**config.mk**
```make
export PLATFORM = asap7
export DESIGN_NAME = pipe_stage_elastic
export DESIGN_NICKNAME = d
export VERILOG_FILES = /design/src/rtl/pipe_pkg.sv /design/src/rtl/pipe_stage_elastic.sv
export SDC_FILE = /design/constraint.sdc
export NUM_CORES = 1
export LEC_CHECK = 0
export BUFFER_PORTS_ARGS = -buffer_cell BUFx2_ASAP7_75t_R
export CORE_UTILIZATION = 50
export CORNER = BC
export DETAILED_ROUTE_END_ITERATION = 16
export HOLD_SLACK_MARGIN = 8.0
export MAX_ROUTING_LAYER = M5
export PLACE_DENSITY_LB_ADDON = 0.25
export SLEW_MARGIN = 20
export SYNTH_ARGS = -nofsm -noshare
export SYNTH_HDL_FRONTEND = slang
export SYNTH_SLANG_ARGS = --single-unit
```
**constraint.sdc**
```tcl
# times in ps, capacitances in fF
create_clock -name clk -period 195 [get_ports clk]
set_clock_uncertainty 10 [all_clocks]
set_input_delay 19.5 -clock clk [delete_from_list [all_inputs] [get_ports clk]]
set_output_delay 19.5 -clock clk [all_outputs]
set_load 10 [all_outputs]
```
**src/rtl/pipe_pkg.sv**
```systemverilog
// Shared types for elastic pipeline stage boundaries: FSM state encoding, per-boundary
// bundle widths and packed bundle layouts.
package pipe_pkg;

    typedef enum logic [1:0] {
        EMPTY,
        ONE,
        TWO
    } pipe_state_t;

    localparam int unsigned MEMWB_CTRL_W = 2;
    localparam int unsigned MEMWB_DATA_W = 69;
    localparam int unsigned EXMEM_CTRL_W = 3;
    localparam int unsigned EXMEM_DATA_W = 69;
    localparam int unsigned IDEX_CTRL_W  = 8;
    localparam int unsigned IDEX_DATA_W  = 106;

    typedef struct packed {
        logic regwrite;
        logic memtoreg;
    } memwb_ctrl_t;

    typedef struct packed {
        logic [31:0] rd;
        logic [31:0] aluout;
        logic [4:0]  writereg;
    } memwb_data_t;

    typedef struct packed {
        logic regwrite;
        logic memtoreg;
        logic memwrite;
    } exmem_ctrl_t;

    typedef struct packed {
        logic [31:0] aluout;
        logic [31:0] writedata;
        logic [4:0]  writereg;
    } exmem_data_t;

    typedef struct packed {
        logic       regwrite;
        logic       memtoreg;
        logic       memwrite;
        logic [2:0] alucontrol;
        logic       alusrc;
        logic       regdst;
    } idex_ctrl_t;

    typedef struct packed {
        logic [31:0] rd1;
        logic [31:0] rd2;
        logic [4:0]  rt;
        logic [4:0]  rd;
        logic [31:0] signimm;
    } idex_data_t;

endpackage

```
**src/rtl/pipe_stage_elastic.sv**
```systemverilog
// Elastic pipeline stage register: valid/ready handshake, main + skid slot, flush to bubble,
// optional masking of the control bundle while no entry is presented.
module pipe_stage_elastic
    import pipe_pkg::*;
#(
    parameter int unsigned CTRL_W              = MEMWB_CTRL_W,
    parameter int unsigned DATA_W              = MEMWB_DATA_W,
    parameter bit          ZERO_CTRL_ON_BUBBLE = 1'b1
) (
    input  logic              clk,
    input  logic              reset,
    input  logic              flush,
    input  logic              in_valid,
    output logic              in_ready,
    input  logic [CTRL_W-1:0] in_ctrl,
    input  logic [DATA_W-1:0] in_data,
    output logic              out_valid,
    input  logic              out_ready,
    output logic [CTRL_W-1:0] out_ctrl,
    output logic [DATA_W-1:0] out_data
);

    pipe_state_t       state_q, state_d;
    logic              in_ready_q;
    logic [CTRL_W-1:0] main_ctrl_q, skid_ctrl_q;
    logic [DATA_W-1:0] main_data_q, skid_data_q;

    logic in_fire, out_fire;
    logic load_main_in, load_main_skid, load_skid_in;

    assign in_fire  = in_valid & in_ready_q;
    assign out_fire = out_valid & out_ready;

    // State, handshake and slot registers.
    always_ff @(posedge clk) begin
        if (reset) begin
            state_q     <= EMPTY;
            in_ready_q  <= 1'b1;
            main_ctrl_q <= '0;
            main_data_q <= '0;
            skid_ctrl_q <= '0;
            skid_data_q <= '0;
        end else begin
            state_q    <= state_d;
            in_ready_q <= (state_d != TWO);
            if (load_main_in) begin
                main_ctrl_q <= in_ctrl;
                main_data_q <= in_data;
            end else if (load_main_skid) begin
                main_ctrl_q <= skid_ctrl_q;
                main_data_q <= skid_data_q;
            end
            if (load_skid_in) begin
                skid_ctrl_q <= in_ctrl;
                skid_data_q <= in_data;
            end
        end
    end

    always_comb begin
        state_d        = state_q;
        load_main_in   = 1'b0;
        load_main_skid = 1'b0;
        load_skid_in   = 1'b0;
        if (flush) begin
            state_d = EMPTY;
        end else begin
            unique case (state_q)
                EMPTY: begin
                    if (in_fire) begin
                        state_d      = ONE;
                        load_main_in = 1'b1;
                    end
                end
                ONE: begin
                    if (in_fire && out_fire) begin
                        load_main_in = 1'b1;
                    end else if (in_fire) begin
                        state_d      = TWO;
                        load_skid_in = 1'b1;
                    end else if (out_fire) begin
                        state_d = EMPTY;
                    end
                end
                TWO: begin
                    if (out_fire) begin
                        state_d        = ONE;
                        load_main_skid = 1'b1;
                    end
                end
                default: state_d = EMPTY;
            endcase
        end
    end

    // Main slot retains its contents on drain/flush; the bubble mask hides stale control.
    always_comb begin
        in_ready  = in_ready_q;
        out_valid = (state_q == ONE) || (state_q == TWO);
        out_data  = main_data_q;
        out_ctrl  = main_ctrl_q;
        if (ZERO_CTRL_ON_BUBBLE && !out_valid) begin
            out_ctrl = '0;
        end
    end

endmodule

```
==> results of run 1 <==
[routing by layer]
metal	wire [um]	part of all wire (%)
M2	850	34
M3	1330	53
M4	224	9.0
M5	95	3.8
M6	0	0
M7	0	0
[metrics by stage]
step           hold WS (ps)  instance area, um2
6_report               11.3                 139
5_1_grt                9.19                 139
4_1_cts               -9.11                 128
2_1_floorplan          17.3                93.9
3_3_place_gp           32.9                 107
3_5_place_dp           33.1                 107
[what timing repair did]
action                                  in CTS  in global routing
resized for setup                           10                 49
hold buffers                               198                 99
cloned                                       0                  5
hold endpoints to repair                   145                 99
endpoints found under the setup margin       3                 66
pin swaps                                    1                  8
setup buffers                                2                  6
[cell type report]
| type | instances | area [um2] |
|---|---|---|
| clock inverters | 8 | 0.904 |
| flip-flops and latches | 145 | 42.3 |
| clock buffers | 24 | 5.13 |
| multi-input cells | 442 | 44.5 |
| fillers | 740 | 45.7 |
| inverters | 78 | 3.43 |
| well taps | 100 | 2.92 |
| repair buffers | 491 | 39.5 |
[cell usage after synthesis, drive strengths merged]
master  number  area [um2]
NAND2      214        18.7
AO32        71        8.28
OA211       71        8.28
BUF         61        5.02
DFFHQN     145        42.3
OR4          1       0.102
AND2        72        6.30
NOR2         3       0.262
XNOR2        1       0.160
AND5         1       0.292
OA21         2       0.204
AND4         2       0.204
OR2          1      0.0875
OR3          1      0.0875
OR5          2       0.233
INV         78        3.41
[placed cells by master (no fill, tap or decap), drive strengths merged]
cell	n
AND4	2
NOR2	3
OA21	2
OR2	1
OR3	1
XNOR2	1
BUF	515
OR4	1
AND2	72
INV	85
AND5	1
CKINVDC	1
OR5	2
AO32	71
DFFHQN	145
NAND2	214
OA211	71
[final timing paths]
path / cells after the start / end / slack, ps / startpoint
max: 8 / out_data[14] / -21 / state_q[0]
min: 5 / in_ready / 11 / out_ready
max reg2reg: 8 / out_data[14] / -21 / state_q[0]
min reg2reg: 2 / out_data[20] / 37 / skid_data_q[20]
[logic make-up after synthesis]
kind of cell	after synthesis	synth area share, %
AND/OR/NAND/NOR	297	28.0
AO/OA/AOI/OAI	144	17.9
XOR/XNOR	1	0.171
buffers and inverters	139	8.97
flip-flops	145	45.0
[power breakdown]
part	switching (mW)	internal [mW]
clock	0.479	0.767
sequential	0.0331	1.18
combinational	0.247	0.241
total	0.759	2.18
[worst max-delay path, delay by kind of cell, from the launching register on]
kind / cells / cell delay (ps)
DFF: 1 / 39
and+or+nand+nor: 2 / 58
AOI/OAI and AO/OA: 1 / 19
buffers and inverters: 5 / 67
[registers in the layout, indices dropped and copies added, names as in the netlist]
name	cells
main_ctrl_q	2
skid_data_q	69
in_ready	1
skid_ctrl_q	2
out_data	69
state_q	2
==> impl_metrics.py, run 1 <==
metrics = {
    "timing": {
        "fin_tns_setup_ps": -595,
        "final.setup.worst_slack_ps": -21.5,
        "tightest_slew_ps": 79.1,
        "hold_viol": 0,
        "final-setup-viol-count": 74,
        "rsz0062_at_grt": "yes",
        "post-route-min-period_ps": 216,
        "slew_headroom_pct": 75.3,
        "post-route-period-util_pct": 111,
        "max_freq_mhz": 4620,
        "finalMaxSlewViolations": 0,
    },
    "layout": {
        "area_growth_pct": 47.7,
        "drive_above_1_share_pct": 58.7,
        "antenna_cells": 0,
        "final_util_pct": 75.2,
        "final_nets": 1251,
        "fin_cells": 1288,
    },
    "placement": {
        "hpwl_mm": 1.36,
        "pre_cts_ws_ps": -3.47,
        "numPortBuffers": 148,
        "place_inst": 946,
        "gp_congestion": 0.593,
    },
    "global_routing": {
        "overflow": 0,
        "grt_max_degree": 63,
        "grt_use_m2_pct": 23.0,
        "grt_pass1_wl_mm": 3.49,
        "grt_usage_pct": 13.9,
        "use_m3_pct": 22.3,
        "grt_pass1_vias": 7763,
        "grt.busiest_layer": "M2",
        "grt_use_m4_pct": 3.16,
    },
    "setup_path": {
        "crit_type": "register to register",
        "cp.arrival_ps": 259,
        "max_stage_delay_ps": 42,
        "crit_path_end_kind": "register",
        "cp_slowest_cell": "OR4x2",
        "crit_fanout": 19,
        "critPathLaunchType": "register",
        "path_common_cell": "BUFx3",
        "path_cells": "BUFx3, BUFx3, INVx1, OR4x2, BUFx6f, BUFx12f, NAND2x1, AO32x1",
        "worst_ep_required_time_ps": 238,
    },
    "clock_tree": {
        "cts_root_buf": "BUFx4",
        "htree_levels": 4,
        "clock_sinks": 145,
        "insertion_delay_ps": 62,
        "clk_path_buf_depth": 2,
        "cts_tree": "built",
        "clk_pin_slew_ps": 12,
        "cts_buffers": 17,
    },
    "power_and_ir_drop": {
        "power_mw": 2.94,
        "leakage_nw": 98.6,
        "power_density_mw_per_mm2": 21200,
        "vdd_ir_drop_max_v": 0.00929,
    },
    "detailed_routing": {
        "wirelength_mm": 2.50,
        "wl_per_cell_um": 1.94,
        "viasPerCell": 6.56,
        "first_pass_iters": 4,
        "drc": 0,
        "drt_iter0_drc": 194,
        "via_count": 8453,
        "ant_nets": 0,
    },
    "floorplanning": {
        "ios": 149,
        "start_util_pct": 50.9,
        "chipWidth_um": 15.7,
        "row_count": 50,
        "dieArea_um2": 247,
        "core_um2": 184,
        "die_y_um": 15.7,
    },
    "yosys": {
        "ys_seq_area_share_pct": 45.0,
        "ys_warn_count": 1,
        "yosys_register_bits": 145,
        "syn_avg_cell_area_um2": 0.129,
        "synth_cells": 726,
        "synth.cell_area_um2": 93.9,
        "syn_nets": 802,
        "synth.distinct_cells": 19,
    },
    "min_path": {
        "hold_path_class": "input port to register",
    },
    "outcome": {
        "run_status": "finished, violations left",
        "violations": "negative setup slack",
    },
    "job": {
        "maxCapViolations": 0,
    },
}
Note: power is estimated with default switching activity, not from simulation.
==> inputs of run 2 (changes only) <==
--- a/constraint.sdc
+++ b/constraint.sdc
@@ -5,2 +5,2 @@
 set_output_delay 19.5 -clock clk [all_outputs]
-set_load 10 [all_outputs]
+set_load 5 [all_outputs]
==> run 2 against run 1 <==
The flow still finishes with violations (negative setup slack). Worst setup slack gained 9.5 ps. Design area is 0.63% lower. Critical path depth unchanged. Final cell count decreased by 0.16%. Global-route usage about the same. Sequential power hardly changed. First-iteration DRC count decreased by 11%. Clock-buffer cell count unchanged. Critical endpoint is now out_data[43].
==> impl_metrics.py, run 2 (same netlist as run 1, synthesis figures left out) <==
metrics = {
    "layout": {
        "area_growth_pct": 46.8,
        "mostFrequentLayoutCell": "BUFx2",
        "final_util_pct": 74.8,
        "drive_above_1_share_pct": 58.3,
        "final_nets": 1249,
        "layout_common_cells": "BUFx2 (443), NAND2x1 (195), DFFHQNx1 (145)",
        "antenna_cells": 0,
    },
    "setup_path": {
        "path_cells": "BUFx3, BUFx3, INVx1, OR4x2, BUFx6f, BUFx12f, NAND2x1, AO32x1",
        "reg2reg_to": "out_data[43]",
        "crit_path_end_kind": "register",
        "ff2ff_path_depth": 8,
        "max_stage_delay_ps": 42,
        "cp_slowest_cell": "OR4x2",
        "crit_fanout": 15,
        "path_common_cell": "BUFx3",
        "critPathLaunchType": "register",
        "crit_type": "register to register",
        "worst_ep_required_time_ps": 236,
        "regToRegSetupSlack_ps": -12,
        "cp.arrival_ps": 249,
        "worst_r2r_startpoint": "state_q[0]",
    },
    "min_path": {
        "hold-path-endpoint": "in_ready",
        "hold_path_class": "input port to register",
        "min_from": "out_ready",
        "hold_path_depth": 5,
    },
    "floorplanning": {
        "core_um2": 184,
        "dieArea_um2": 247,
        "ios": 149,
        "start_util_pct": 50.9,
        "die_y_um": 15.7,
        "row_count": 50,
        "chipWidth_um": 15.7,
    },
    "placement": {
        "gp_congestion": 0.593,
        "pre_cts_ws_ps": -3.47,
        "numPortBuffers": 148,
        "hpwl_mm": 1.36,
    },
    "clock_tree": {
        "htree_levels": 4,
        "clock_sinks": 145,
        "clk_path_buf_depth": 2,
        "cts_tree": "built",
        "cts_root_buf": "BUFx4",
        "clk_pin_slew_ps": 12,
        "cts_buffers": 17,
        "insertion_delay_ps": 63,
    },
    "detailed_routing": {
        "viasPerCell": 6.56,
        "first_pass_iters": 4,
        "dr_wl_m4_um": 205,
        "via_count": 8437,
        "drc": 0,
        "top_layer": "M5",
        "ant_nets": 0,
        "drt_iter0_drc": 172,
        "wirelength_mm": 2.48,
        "m3_length_mm": 1.33,
        "wl_per_cell_um": 1.93,
        "drt-m2-wl_um": 856,
    },
    "timing": {
        "finalMaxSlewViolations": 0,
        "post-route-min-period_ps": 207,
        "rsz0062_at_grt": "yes",
        "hold_viol": 0,
        "post-route-period-util_pct": 106,
        "final-setup-viol-count": 66,
        "final.setup.worst_slack_ps": -12.0,
        "slew_headroom_pct": 76.0,
        "max_freq_mhz": 4830,
        "holdWs_ps": 12.0,
        "tightest_slew_ps": 76.8,
    },
    "global_routing": {
        "grt_max_degree": 63,
        "grt_usage_pct": 13.8,
        "overflow": 0,
        "grt_pass1_vias": 7769,
        "grt_pass1_wl_mm": 3.49,
    },
    "power_and_ir_drop": {
        "vdd_ir_drop_max_v": 0.00903,
        "leakage_nw": 96.9,
        "power_density_mw_per_mm2": 20900,
    },
    "outcome": {
        "run_status": "finished, violations left",
        "violations": "negative setup slack",
    },
    "job": {
        "maxCapViolations": 0,
    },
}
-- run 2: changes by cell type in the layout (fill, tap and decap cells not counted) --
cell     before  now
BUFx3        13   16
BUFx6f       28   25
NAND2x1     192  195
NAND2x2      22   19
BUFx12f       8    6
-- run 2: worst max-delay path by stage --
| stage | slack (ps) | start | endpoint |
|---|---|---|---|
| 2_1_floorplan | -6 | state_q[0] | skid_data_q[59] |
| 3_3_place_gp | -0.9 | state_q[0] | skid_data_q[2] |
| 3_5_place_dp | -3 | state_q[0] | skid_data_q[9] |
| 4_1_cts | -11 | state_q[0] | out_ctrl[1] |
| 5_1_grt | -19 | state_q[0] | out_data[43] |
| 6_report | -12 | state_q[0] | out_data[43] |
-- run 2: layout make-up --
type / instances / area, um2
multi-input combinational: 442 / 44.4
tap: 100 / 2.92
fill: 754 / 46.6
inverter: 78 / 3.43
timing repair buffer: 489 / 38.8
clock buffer: 24 / 5.13
clock inverter: 8 / 0.904
sequential: 145 / 42.3
-- run 2: per-stage QoR --
step | power [mW] | instances | TNS, ps | area [um2]
5_1_grt | 2.94 | 1286 | -785 | 138
3_5_place_dp | 1.53 | 946 | -21.6 | 107
3_3_place_gp | 1.53 | 946 | -2.61 | 107
6_report | 2.89 | 1286 | -353 | 138
2_1_floorplan | 1.44 | 726 | -82.7 | 93.9
4_1_cts | 2.83 | 1178 | -29.0 | 128
-- run 2: report_power, final --
group	internal [mW]	leakage, nW	total (mW)	switching (mW)
combinational	0.239	67.7	0.432	0.193
sequential	1.18	23.8	1.21	0.0325
clock	0.767	5.45	1.24	0.478
-- run 2: per-layer routing --
| metal | global-route usage [%] | up-vias |
|---|---|---|
| M1 | - | 3317 |
| M2 | 23.0 | 4501 |
| M3 | 22.3 | 517 |
| M4 | 3.14 | 102 |
| M5 | 3.25 | 0 |
| M6 | - | 0 |
| M7 | - | - |
-- run 2: critical path, delay by kind of cell (launching register included) --
kind / cells / cell delay (ps)
buf+inv: 5 / 69
compound gates: 1 / 19
flops: 1 / 39
simple gates: 2 / 53
-- run 2: repair_timing --
action,in CTS,in global routing
endpoints found under the setup margin,3,66
setup buffers,2,5
hold endpoints to repair,145,99
hold buffers,198,99
pin swaps,1,4
resized for setup,4,42
gates cloned,0,4
==> inputs of run 3 (changes only) <==
CORE_ASPECT_RATIO = 2   (was not set)
==> run 3 against run 2 <==
The run still ends with negative setup slack unresolved. First-iteration DRC count rose by 3.5%. Design area is 0.92% higher. Global-route usage rose by 0.25 points. Sequential share of layout area fell by 0.28 points. Worst setup slack lost 0.28 ps. Power up 3.8%. Wire length is 0.68% higher. Final cell count up 2.7%. Non-clock buffer count decreased by 7. Die area increased by 1.4%. Via count up 0.17%. Sequential power barely moved. Critical path type is now register to primary output. Critical endpoint is now out_ctrl[1]. Highest routed layer unchanged.
==> impl_metrics.py, run 3 (same netlist as run 1, synthesis figures left out) <==
metrics = {
    "layout": {
        "final_nets": 1242,
        "layout_common_cells": "BUFx2 (442), NAND2x1 (191), DFFHQNx1 (145)",
        "area_growth_pct": 48.1,
        "antenna_cells": 0,
        "final_util_pct": 75.5,
        "regArea_um2": 42.3,
        "mostFrequentLayoutCell": "BUFx2",
        "fin_cells": 1321,
        "drive_above_1_share_pct": 58.4,
        "multi_input_comb_area_um2": 44.6,
        "fillers": 804,
    },
    "power_and_ir_drop": {
        "p_int_mw": 2.29,
        "p_sw_uw": 703,
        "swShare_pct": 23.5,
        "seqPwrFrac_pct": 40.4,
        "power_density_mw_per_mm2": 21500,
        "p_clk_share_pct": 45.2,
        "leakage_nw": 97.0,
        "vdd_ir_drop_max_v": 0.00808,
        "p_comb_share_pct": 14.4,
    },
    "global_routing": {
        "grt_usage_pct": 14.1,
        "overflow": 0,
        "grt_pass1_wl_mm": 3.56,
        "grt_pass1_vias": 7800,
        "grt_max_degree": 74,
    },
    "placement": {
        "hpwl_mm": 1.37,
        "place_inst": 976,
        "pre_cts_ws_ps": -6.88,
        "numPortBuffers": 148,
        "gp_congestion": 0.582,
    },
    "detailed_routing": {
        "ant_nets": 0,
        "drc": 0,
        "first_pass_iters": 4,
        "wl_per_cell_um": 1.89,
        "wirelength_mm": 2.50,
        "drt_iter0_drc": 178,
        "viasPerCell": 6.40,
        "via_count": 8451,
    },
    "setup_path": {
        "crit_fanout": 4,
        "crit_type": "register to primary output",
        "ff2ff_path_depth": 8,
        "worst_ep_required_time_ps": 166,
        "worst_r2r_startpoint": "state_q[0]",
        "reg2reg_to": "out_data[32]",
        "cp.arrival_ps": 178,
        "crit_path_end_kind": "primary output",
        "regToRegSetupSlack_ps": -9,
        "critPathLaunchType": "register",
    },
    "floorplanning": {
        "core_um2": 184,
        "row_count": 71,
        "chipWidth_um": 11.7,
        "die_y_um": 21.4,
        "start_util_pct": 51.0,
        "dieArea_um2": 250,
        "ios": 149,
    },
    "timing": {
        "tightest_slew_ps": 103,
        "post-route-period-util_pct": 106,
        "post-route-min-period_ps": 207,
        "finalMaxSlewViolations": 0,
        "rsz0062_at_grt": "yes",
        "final.setup.worst_slack_ps": -12.3,
        "max_freq_mhz": 4820,
        "final-setup-viol-count": 58,
        "slew_headroom_pct": 67.9,
        "hold_viol": 0,
    },
    "min_path": {
        "hold_path_depth": 6,
        "hold_path_class": "input port to register",
        "hold-path-endpoint": "state_q[0]",
        "min_from": "flush",
    },
    "clock_tree": {
        "clk_pin_slew_ps": 12,
        "insertion_delay_ps": 63,
        "cts_tree": "built",
        "cts_root_buf": "BUFx4",
        "clock_sinks": 145,
        "cts_buffers": 17,
        "htree_levels": 4,
        "clk_path_buf_depth": 2,
    },
    "outcome": {
        "violations": "negative setup slack",
        "run_status": "finished, violations left",
    },
    "job": {
        "maxCapViolations": 0,
    },
}
[run 3: changes by cell type in the layout (fill, tap and decap cells not counted), sizes merged]
cell and delta:
BUF -5, INV -1, CKINVDC -1
[run 3: metrics by stage]
stage / hold WS, ps / TNS (ps) / power, mW / instance area (um2)
finish: 11.2 / -244 / 2.99 / 139
global route: 9.24 / -500 / 3.05 / 139
CTS: -12.2 / -60.1 / 2.95 / 128
detailed placement: 33.1 / -228 / 1.53 / 106
global placement: 32.9 / -117 / 1.52 / 106
floorplan: 17.3 / -82.7 / 1.44 / 93.9
[run 3: power by group through the flow]
| stage | Combinational [mW] | Clock [mW] | Sequential, mW |
|---|---|---|---|
| 2_1_floorplan | 0.200 | 0 | 1.24 |
| 3_3_place_gp | 0.284 | 0 | 1.24 |
| 3_5_place_dp | 0.287 | 0 | 1.24 |
| 4_1_cts | 0.377 | 1.36 | 1.21 |
| 5_1_grt | 0.447 | 1.39 | 1.21 |
| 6_report | 0.431 | 1.35 | 1.21 |
[run 3: how the worst max path moves through the flow]
stage / start / cells after the start / to
floorplan: state_q[0] / 7 / skid_data_q[59]
global placement: state_q[0] / 5 / skid_data_q[31]
detailed placement: state_q[0] / 5 / skid_data_q[37]
CTS: state_q[1] / 4 / out_ctrl[1]
global route: state_q[1] / 4 / out_ctrl[1]
finish: state_q[1] / 4 / out_ctrl[1]
[run 3: cell type report]
class / count / area share (%)
Sequential cell: 145 / 30.4
Tap cell: 142 / 2.98
Clock buffer: 26 / 4.23
Inverter: 78 / 2.46
Timing Repair Buffer: 482 / 27.5
Multi-Input combinational cell: 442 / 32.1
Clock inverter: 6 / 0.398
[run 3: worst max-delay path, cell delays in order (launching register included)]
cell and delay [ps]:
DFFHQNx1 40, BUFx3 16, XNOR2x2 31, NOR2x1 10
BUFx3 18
[run 3: repair_timing]
| action | in CTS | in global routing |
|---|---|---|
| endpoints found under the hold margin | 145 | 95 |
| setup endpoints to repair | 35 | 113 |
| gates resized for setup | 10 | 48 |
| gates cloned | 0 | 8 |
| hold buffers | 203 | 93 |
| pin swaps | 2 | 11 |
| setup buffers | 2 | 7 |
[run 3: metal layers]
| layer | up-vias | track usage, % | wire length (um) |
|---|---|---|---|
| M2 | 4545 | 20.9 | 805 |
| M5 | 0 | 3.54 | 109 |
| M4 | 101 | 3.44 | 192 |
| M7 | - | - | 0 |
| M6 | 0 | - | 0 |
| M1 | 3303 | - | - |
| M3 | 502 | 24.3 | 1390 |
